$ cat config.mk
export PLATFORM = ihp-sg13g2
export DESIGN_NAME = ps2_host_tx
export DESIGN_NICKNAME = d
export VERILOG_FILES = /design/src/rtl/ps2_host_tx.sv
export SDC_FILE = /design/constraint.sdc
export NUM_CORES = 1
export LEC_CHECK = 0
export ABC_AREA = 1
export ABC_CLOCK_PERIOD_IN_PS = 2700
export BUFFER_PORTS_ARGS = -buffer_cell sg13g2_buf_1
export CAP_MARGIN = 20
export CORE_UTILIZATION = 30
export CTS_CLUSTER_SIZE = 6
export DETAILED_ROUTE_END_ITERATION = 10
export GPL_TIMING_DRIVEN = 0
export PLACE_DENSITY_LB_ADDON = 0.15
export SLEW_MARGIN = 20
export SYNTH_ARGS = -nofsm -noshare
export SYNTH_HDL_FRONTEND = slang
export SYNTH_SLANG_ARGS = --single-unit
$ cat constraint.sdc
create_clock -name clk -period 2.7 [get_ports clk]
set_clock_uncertainty 0.2 [all_clocks]
set_input_delay 0.405 -clock clk [delete_from_list [all_inputs] [get_ports clk]]
set_output_delay 0.405 -clock clk [all_outputs]
set_load 0.02 [all_outputs]
$ cat src/rtl/ps2_host_tx.sv
// ps2_host_tx: host-to-device PS/2 command transmitter.
// Drives open-collector enables and reports done/ACK or timeout.
module ps2_host_tx #(
    parameter int INHIBIT_CYCLES = 5000,
    parameter int TIMEOUT_CYCLES = 1000000
) (
    input  logic       clk,
    input  logic       clrn,
    input  logic       ps2_clk,
    input  logic       ps2_data,
    output logic       ps2_clk_oe,
    output logic       ps2_data_oe,
    input  logic [7:0] tx_data,
    input  logic       tx_valid,
    output logic       tx_ready,
    output logic       rx_inhibit,
    output logic       done,
    output logic       ack_ok,
    output logic       timeout_err
);
    typedef enum logic [2:0] {
        S_IDLE,
        S_INHIBIT,
        S_SETUP,
        S_REQ,
        S_SHIFT,
        S_ACK,
        S_WAIT
    } state_t;

    localparam int MAXC = (INHIBIT_CYCLES > TIMEOUT_CYCLES) ?
                          INHIBIT_CYCLES : TIMEOUT_CYCLES;
    localparam int CW = $clog2(MAXC + 1);
    localparam logic [CW-1:0] INH_LAST = CW'(INHIBIT_CYCLES - 1);
    localparam logic [CW-1:0] TO_LAST  = CW'(TIMEOUT_CYCLES - 1);

    state_t        r_state;
    state_t        w_next;
    logic [CW-1:0] r_cnt;
    logic [CW-1:0] w_cnt_max;
    logic [3:0]    r_bitcnt;
    logic [9:0]    r_shreg;
    logic [2:0]    r_clk_s;
    logic [2:0]    r_dat_s;
    logic          r_ack;
    logic          r_clk_oe;
    logic          r_data_oe;
    logic          r_ready;
    logic          r_inhibit;
    logic          r_done;
    logic          r_ack_ok;
    logic          r_tout;

    logic w_fall;
    logic w_din;
    logic w_lines_hi;
    logic w_accept;
    logic w_tmo_st;
    logic w_shift;
    logic w_expire;
    logic w_clk_oe;
    logic w_data_oe;
    logic w_ready;
    logic w_inhibit;
    logic w_done;
    logic w_ack_ok;

    assign w_fall     = r_clk_s[2] & ~r_clk_s[1];
    assign w_din      = r_dat_s[1];
    assign w_lines_hi = r_clk_s[1] & r_dat_s[1];
    assign w_accept   = tx_valid & r_ready & (r_state == S_IDLE);
    assign w_tmo_st   = r_state inside {S_REQ, S_SHIFT, S_ACK, S_WAIT};
    assign w_shift    = w_fall & ((r_state == S_REQ) | (r_state == S_SHIFT));
    assign w_cnt_max  = (r_state == S_INHIBIT) ? INH_LAST : TO_LAST;
    // A clean finish in WAIT beats a coincident expiry.
    assign w_expire   = w_tmo_st & (r_cnt == TO_LAST) & ~w_fall &
                        ~((r_state == S_WAIT) & w_lines_hi);

    always_ff @(posedge clk or negedge clrn) begin
        if (!clrn) begin
            r_clk_s <= 3'b111;
            r_dat_s <= 3'b111;
        end else begin
            r_clk_s <= {r_clk_s[1:0], ps2_clk};
            r_dat_s <= {r_dat_s[1:0], ps2_data};
        end
    end

    always_ff @(posedge clk or negedge clrn) begin
        if (!clrn) begin
            r_state <= S_IDLE;
        end else begin
            r_state <= w_next;
        end
    end

    always_comb begin
        w_next = r_state;
        unique case (r_state)
            S_IDLE:    if (w_accept) w_next = S_INHIBIT;
            S_INHIBIT: if (r_cnt == INH_LAST) w_next = S_SETUP;
            S_SETUP:   w_next = S_REQ;
            S_REQ:     if (w_fall) w_next = S_SHIFT;
            S_SHIFT:   if (w_fall && r_bitcnt == 4'd9) w_next = S_ACK;
            S_ACK:     if (w_fall) w_next = S_WAIT;
            S_WAIT:    if (w_lines_hi) w_next = S_IDLE;
            default:   w_next = S_IDLE;
        endcase
        if (w_expire) w_next = S_IDLE;
    end

    always_comb begin
        w_clk_oe  = (w_next == S_INHIBIT) || (w_next == S_SETUP);
        w_data_oe = r_data_oe;
        unique case (1'b1)
            (w_next == S_IDLE),
            (w_next == S_INHIBIT): w_data_oe = 1'b0;
            (w_next == S_SETUP):   w_data_oe = 1'b1;
            w_shift:               w_data_oe = ~r_shreg[0];
            default:               w_data_oe = r_data_oe;
        endcase
        w_done    = (r_state == S_WAIT) && w_lines_hi;
        w_ack_ok  = w_done && r_ack;
        w_ready   = (r_state == S_IDLE) && (w_next == S_IDLE);
        w_inhibit = (w_next != S_IDLE);
    end

    always_ff @(posedge clk or negedge clrn) begin
        if (!clrn) begin
            r_cnt    <= '0;
            r_bitcnt <= 4'd0;
            r_shreg  <= 10'd0;
            r_ack    <= 1'b0;
        end else begin
            if (r_state == S_IDLE || w_next != r_state ||
                (w_fall && w_tmo_st)) begin
                r_cnt <= '0;
            end else if (r_cnt != w_cnt_max) begin
                r_cnt <= r_cnt + 1'b1;
            end
            if (w_accept) begin
                r_bitcnt <= 4'd0;
                r_shreg  <= {1'b1, ~^tx_data, tx_data};
                r_ack    <= 1'b0;
            end else begin
                if (w_fall && w_tmo_st && r_state != S_WAIT) begin
                    r_bitcnt <= r_bitcnt + 4'd1;
                end
                if (w_shift) r_shreg <= {1'b0, r_shreg[9:1]};
                if (w_fall && r_state == S_ACK) r_ack <= ~w_din;
            end
        end
    end

    always_ff @(posedge clk or negedge clrn) begin
        if (!clrn) begin
            r_clk_oe  <= 1'b0;
            r_data_oe <= 1'b0;
            r_ready   <= 1'b1;
            r_inhibit <= 1'b0;
            r_done    <= 1'b0;
            r_ack_ok  <= 1'b0;
            r_tout    <= 1'b0;
        end else begin
            r_clk_oe  <= w_clk_oe;
            r_data_oe <= w_data_oe;
            r_ready   <= w_ready;
            r_inhibit <= w_inhibit;
            r_done    <= w_done;
            r_ack_ok  <= w_ack_ok;
            r_tout    <= w_expire;
        end
    end

    assign ps2_clk_oe  = r_clk_oe;
    assign ps2_data_oe = r_data_oe;
    assign tx_ready    = r_ready;
    assign rx_inhibit  = r_inhibit;
    assign done        = r_done;
    assign ack_ok      = r_ack_ok;
    assign timeout_err = r_tout;
endmodule

==> impl_metrics.py, run 1 <==
metrics = {
    "status": {
        "outcome": "finished, violations left",
        "violations": "negative hold slack",
    },
    "clock_tree": {
        "cts_hold_buf": 0,
        "clock-root-buffer": "buf_4",
        "postCtsSetupBuffers": 0,
        "clk_pin_slew_worst_paths_ps": 50,
        "htreeDepth": 3,
        "cts.sinks": 50,
        "cts_tree": "built",
        "numCtsBuffers": 9,
        "worst_skew_pair.late_latency_ps": 240,
        "cts.path.max_buffers": 2,
        "post_cts_resized": 0,
    },
    "sta": {
        "timing.fmax_mhz": 479.1,
        "fin_setup_tns_ps": 0,
        "min_period_ps": 2087,
        "min_period_over_period_pct": 77.31,
        "rsz0062_at_grt": "false",
        "setup_viol": 0,
        "max-slew-margin-rel_pct": 90.23,
        "worst_slew_pin_slew_ps": 244.9,
        "hold_ws_ps": -1.123,
        "slew_viol_final": 0,
        "hold_violations": 1,
        "drv_fanout": 0,
    },
    "drt": {
        "wire_per_inst_um": 21.85,
        "drt_iter0_drc": 48,
        "metal4WireLength_um": 44,
        "wl_metal3_um": 3716,
        "vias": 1957,
        "drc_errors": 0,
        "wl_um": 7474,
        "viasPerCell": 5.722,
        "highest_layer": "Metal4",
        "firstDrtPassIters": 4,
        "routedLengthmetal2_um": 3713,
        "ant_nets": 0,
    },
    "finish": {
        "finalNonFillerCells": 342,
        "n_antenna_cell": 0,
        "fillers": 995,
        "fin_nets": 351,
        "synthToLayoutAreaGrowth_pct": 8.766,
        "drive_gt1_share_pct": 8.187,
    },
    "min_path": {
        "min_path_type": "register to register",
    },
    "place": {
        "numPortBuffers": 19,
        "placed_cells": 327,
        "dpl.hpwl_um": 5809,
        "place_congestion": 0.4585,
    },
    "synth": {
        "ys_types": 25,
        "synth_common_cells": "dfrbpq_1 (50), nor2_1 (46), inv_1 (44), nand2_1 (27), nor3_1 (26)",
        "synthTopCellsByArea": "dfrbpq_1 (54%), nor2_1 (7.4%), inv_1 (5.3%), nor3_1 (5.2%), o21ai_1 (4.8%)",
        "synth.top_cell.area_share_pct": 54.28,
        "synth_top_area_cell": "dfrbpq_1",
        "synthFlopType": "dfrbpq_1",
        "yosysWarnings": 1,
        "synthCells": 295,
        "yosysSeqAreaShare_pct": 54.28,
        "ys_seq_elements": 50,
        "syn_area_per_cell_sq_um": 15.30,
        "synth_area_sq_um": 4512,
        "postSynthNetCount": 308,
        "post-synth-top-count-cell": "dfrbpq_1",
    },
    "pwr": {
        "power.total_mw": 1.603,
        "ir_drop_mv": 3.533,
        "power.density_nw_per_um2": 326.7,
        "p_leak_nw": 624.5,
    },
    "setup_path": {
        "cp_top_family": "simple AND/OR/NAND/NOR gates",
        "cp_cell_sequence": "inv_8 > nor3_2 > nand3_1 > inv_1 > nand4_1 > nand2_1 > xnor2_1 > nor2_2 > inv_4 > buf_4 > buf_1 > nor3_1",
        "critPathLaunchType": "register",
        "crit_slowest_cell": "dfrbpq_1",
        "critical_path_class": "register to register",
        "worstPathRequired_ps": 2600,
        "worst_ep_arrival_time_ps": 1990,
        "cp_max_fo": 8,
        "crit_path_max_incr_delay_ps": 270,
        "cp-end-kind": "register",
        "path_buf_inv": 5,
    },
    "grt": {
        "grt.total_usage_pct": 4.511,
        "antenna_found_initial": 0,
        "grt_pass1_vias": 2097,
        "overflow": 0,
        "grt_max_degree": 9,
        "grt_pass1_wl_um": 12480,
    },
    "die": {
        "die_area_sq_um": 24850,
        "coreArea_sq_um": 14750,
        "start_util_pct": 30.60,
        "io_pins": 20,
        "n_tap_cell": 0,
        "num_rows": 32,
        "die_w_um": 157.6,
        "die_height_um": 157.6,
    },
    "flow_run": {
        "drv_cap": 0,
    },
}
sequential cells by signal, indices dropped and copies added, names as in the netlist, 2 cells and up:
name,cells
r_state,3
r_clk_s,3
r_shreg,10
r_cnt,20
r_bitcnt,4
r_dat_s,2
worst paths after layout:
kind / slack [ps] / startpoint / cells after the start / endpoint
max: 610 / r_cnt[3] / 12 / r_cnt[11]
min: -1 / r_clk_s[0] / 0 / r_clk_s[1]
max reg2reg: 610 / r_cnt[3] / 12 / r_cnt[11]
min reg2reg: -1 / r_clk_s[0] / 0 / r_clk_s[1]
max in group asynchronous: 1620 / clrn / 3 / done
min in group asynchronous: 360 / clrn / 2 / r_cnt[4]
layout make-up:
class / count / area, sq um / area share (%)
Buffer: 4 / 38.10 / 0.7763
Clock inverter: 6 / 32.66 / 0.6654
Sequential cell: 50 / 2449 / 49.91
Timing Repair Buffer: 32 / 232.2 / 4.732
Clock buffer: 9 / 130.6 / 2.662
Inverter: 48 / 283.0 / 5.767
Multi-Input combinational cell: 193 / 1742 / 35.49
where the power goes:
group          internal [mW]  switching (mW)
Sequential              1.11          0.0275
Combinational         0.0669           0.101
Clock                  0.130           0.169
Total                   1.31           0.298
worst register-to-register path, stage by stage, from the launching register on:
cell	delay (ps)
dfrbpq_1	270
inv_8	40
nor3_2	160
nand3_1	200
inv_1	120
nand4_1	170
nand2_1	130
xnor2_1	90
nor2_2	150
inv_4	80
buf_4	90
buf_1	140
nor3_1	110
placed cells by master, fill, tap and decap left out:
cell / Yosys / final
nand2_2: 2 / 2
o21ai_1: 24 / 24
dfrbpq_1: 50 / 50
nand3_1: 18 / 18
nand2b_1: 1 / 1
nor2_1: 46 / 46
nor2_2: 5 / 5
nor4_1: 1 / 1
or2_1: 1 / 1
buf_2: 1 / 1
buf_1: 2 / 34
inv_4: 1 / 1
nand4_1: 8 / 8
a21o_1: 2 / 2
inv_8: 1 / 1
xnor2_1: 8 / 8
and2_1: 1 / 1
inv_2: 2 / 2
nor2b_1: 8 / 8
buf_4: 1 / 10
nor3_2: 6 / 6
nor3_1: 26 / 26
a21oi_1: 9 / 9
nand2_1: 27 / 27
inv_1: 44 / 50
cells by family (layout without fill, tap and decap cells):
kind of cell,Yosys count,in the layout,synth area share (%)
AO/OA/AOI/OAI,35,35,7.197
XOR/XNOR,8,8,2.573
buffers and inverters,52,99,7.117
flip-flops,50,50,54.28
AND/OR/NAND/NOR,150,150,28.83
per-stage QoR:
stage	utilization [%]	setup slack [ps]	instance area (sq um)
floorplan	-	1090	4512
global placement	31.53	571.3	4650
detailed placement	32.17	562.9	4745
CTS	33.28	539.9	4908
global route	33.28	327.0	4908
finish	33.28	612.7	4908
routing by layer:
metal	GRT usage, %	up-vias
Metal2	10.37	857
Metal1	-	1086
Metal3	7.912	14
Metal5	0	-
Metal4	0	0
Power figures use the tool's default switching activity.
==> run 2, diff against run 1 <==
--- a/config.mk
+++ b/config.mk
@@ -6,7 +6,7 @@
 export NUM_CORES = 1
 export LEC_CHECK = 0
 export ABC_AREA = 1
-export ABC_CLOCK_PERIOD_IN_PS = 2700
+export ABC_CLOCK_PERIOD_IN_PS = 1800
 export BUFFER_PORTS_ARGS = -buffer_cell sg13g2_buf_1
 export CAP_MARGIN = 20
 export CORE_UTILIZATION = 30
==> constraint.sdc (replaced) <==
create_clock -name clk -period 1.8 [get_ports clk]
set_clock_uncertainty 0.2 [all_clocks]
set_input_delay 0.27 -clock clk [delete_from_list [all_inputs] [get_ports clk]]
set_output_delay 0.27 -clock clk [all_outputs]
set_load 0.02 [all_outputs]
==> run 2 against run 1 <==
  * The run still ends with negative hold slack unresolved
  * Via count is 7.9% higher
  * Non-clock buffer count is 48 higher
  * Sequential cell count stayed put
  * Worst hold slack hardly changed
  * Core utilization is 4.3 points higher
  * First-iteration DRC count is 54% higher
  * Die area stayed put
  * Total power is 57% higher
  * Setup slack worse by 540 ps
  * Register-to-register slack worse by 540 ps
  * Clock power is 51% higher
  * Largest cell class unchanged
==> impl_metrics.py, run 2 (synthesis gave the netlist of run 1 again) <==
metrics = {
    "setup_path": {
        "critPathLaunchType": "register",
        "reg2reg_depth": 11,
        "rr_startpoint": "r_cnt[3]",
        "cp-endpoint": "r_cnt[17]",
        "critical_path_class": "register to register",
        "cp-end-kind": "register",
        "worst_ep_arrival_time_ps": 1650,
        "worstPathRequired_ps": 1730,
        "cp_max_fo": 5,
        "critical_path.startpoint": "r_cnt[3]",
        "worstReg2RegEnd": "r_cnt[17]",
        "r2r_setup_slack_ps": 80,
    },
    "drt": {
        "viasPerCell": 5.415,
        "vias": 2112,
        "drt_iter0_drc": 74,
        "wire_per_inst_um": 21.15,
        "wl_um": 8250,
        "drc_errors": 0,
        "wl_metal3_um": 3832,
        "firstDrtPassIters": 4,
        "metal4WireLength_um": 115,
        "ant_nets": 0,
        "routedLengthmetal2_um": 4302,
    },
    "sta": {
        "fin_ws_ps": 75.29,
        "timing.fmax_mhz": 579.8,
        "slew_viol_final": 0,
        "fin_setup_tns_ps": 0,
        "max-slew-margin-rel_pct": 90.23,
        "hold_violations": 1,
        "setup_viol": 0,
        "worst_slew_pin_slew_ps": 244.9,
        "rsz0062_at_grt": "true",
        "drv_fanout": 0,
        "min_period_over_period_pct": 95.82,
        "min_period_ps": 1725,
        "hold_ws_ps": -1.217,
    },
    "die": {
        "n_tap_cell": 0,
        "die_area_sq_um": 24850,
        "start_util_pct": 30.60,
        "die_height_um": 157.6,
        "coreArea_sq_um": 14750,
        "num_rows": 32,
        "die_w_um": 157.6,
        "io_pins": 20,
    },
    "grt": {
        "grt.total_usage_pct": 4.652,
        "grt_max_degree": 9,
        "grt_pass1_wl_um": 12870,
        "overflow": 0,
        "grt_pass1_vias": 2141,
        "antenna_found_initial": 0,
    },
    "finish": {
        "n_antenna_cell": 0,
        "drive_gt1_share_pct": 18.72,
        "layout_commonest_cell": "buf_1",
        "register_area_sq_um": 2466,
        "multi_input_area_sq_um": 1874,
        "largest_reg_flops": 20,
        "fin_nets": 399,
        "top_regs": "r_cnt (20), r_shreg (10), r_bitcnt (4)",
        "synthToLayoutAreaGrowth_pct": 22.88,
        "mostFrequentLayoutCells": "buf_1 (70), inv_1 (48), dfrbpq_1 (41)",
        "regMostFlops": "r_cnt",
        "fillers": 981,
        "final_cell_area_sq_um": 5545,
    },
    "clock_tree": {
        "cts_tree": "built",
        "clock-root-buffer": "buf_4",
        "clk_pin_slew_worst_paths_ps": 50,
        "numCtsBuffers": 9,
        "worst_skew_pair.late_latency_ps": 240,
        "cts.sinks": 50,
        "cts.path.max_buffers": 2,
        "htreeDepth": 3,
    },
    "place": {
        "numPortBuffers": 19,
        "dpl.hpwl_um": 5809,
        "place_congestion": 0.4585,
        "place_ws_ps": -337.1,
        "placed_cell_area_sq_um": 4745,
    },
    "pwr": {
        "power_frac_comb_pct": 14.4,
        "p_leak_nw": 592.0,
        "p_sw_uw": 486.0,
        "ir_drop_mv": 7.997,
        "p_int_mw": 2.036,
        "power.total_mw": 2.523,
        "power.share.sequential_pct": 67.7,
        "sw_frac_of_total_pct": 19.27,
        "pwr-share-clk_pct": 17.9,
        "power.density_nw_per_um2": 454.9,
    },
    "status": {
        "outcome": "finished, violations left",
        "violations": "negative hold slack",
    },
    "min_path": {
        "min_path_type": "register to register",
    },
    "flow_run": {
        "drv_cap": 0,
    },
}
[run 2: cell count changes in the layout (fill, tap and decap cells not counted), moves of 4 or more]
cell      previous run  this run
buf_1               34        70
buf_2                1         5
buf_8                0         4
dfrbpq_1            50        41
nand2_1             27        23
nor2_2               5        12
nor2_1              46        39
nand2_2              2         6
nor3_2               6        18
dfrbpq_2             0         9
nor3_1              26        14
[run 2: layer usage]
metal	vias to the layer above	global-route usage, %	share of wire (%)
Metal1	1178	-	-
Metal2	917	10.87	52
Metal3	17	7.955	46
Metal4	0	0.09196	1.4
Metal5	-	0	0
[run 2: final cells by class]
type / count / share of cell area (%)
Clock buffer: 9 / 2.356
Timing Repair Buffer: 80 / 12.66
Clock inverter: 6 / 0.5890
Inverter: 48 / 5.170
Multi-Input combinational cell: 193 / 33.80
Buffer: 4 / 0.9490
Sequential cell: 50 / 44.47
[run 2: through the flow]
stage	std cells	hold WS (ps)	util, %
after global routing	390	3.190	37.60
after CTS	356	1.082	34.44
final	390	-1.217	37.60
after global placement	314	-14.06	31.53
after detailed placement	327	-12.69	32.17
after floorplan	295	-16.42	-
[run 2: worst min-delay path by stage]
stage / start / to / slack (ps) / depth (start not counted)
final: r_clk_s[0] / r_clk_s[1] / -1 / 0
after global placement: r_clk_s[0] / r_clk_s[1] / -10 / 0
after detailed placement: r_clk_s[0] / r_clk_s[1] / -10 / 0
after global routing: r_clk_s[0] / r_clk_s[1] / 3 / 0
after CTS: r_clk_s[0] / r_clk_s[1] / 1 / 0
after floorplan: r_clk_s[0] / r_clk_s[1] / -20 / 0
[run 2: power by group through the flow]
| stage | clock [mW] | combinational [mW] | sequential (mW) |
|---|---|---|---|
| floorplan | 0 | 0.174 | 1.72 |
| global placement | 0 | 0.246 | 1.73 |
| detailed placement | 0 | 0.257 | 1.73 |
| CTS | 0.465 | 0.270 | 1.71 |
| global route | 0.513 | 0.406 | 1.71 |
| finish | 0.452 | 0.364 | 1.71 |
[run 2: what timing repair did]
action | 4_1_cts | 5_1_grt
hold buffers | 2 | 0
resized for setup | 13 | 31
setup buffers | 12 | 34
pin swaps | 9 | 22
setup endpoints to repair | 21 | 24
hold endpoints to repair | 2 | 0
[run 2: worst max-delay path: stages (launching register included)]
cell and delay [ps]:
dfrbpq_2 240, inv_8 30, nor3_2 130, buf_1 100, nand4_1 140, nor3_2 150, nand4_1 200, nor3_2 160
buf_8 110, nand3_1 60, nand2_1 50, nor2_2 40
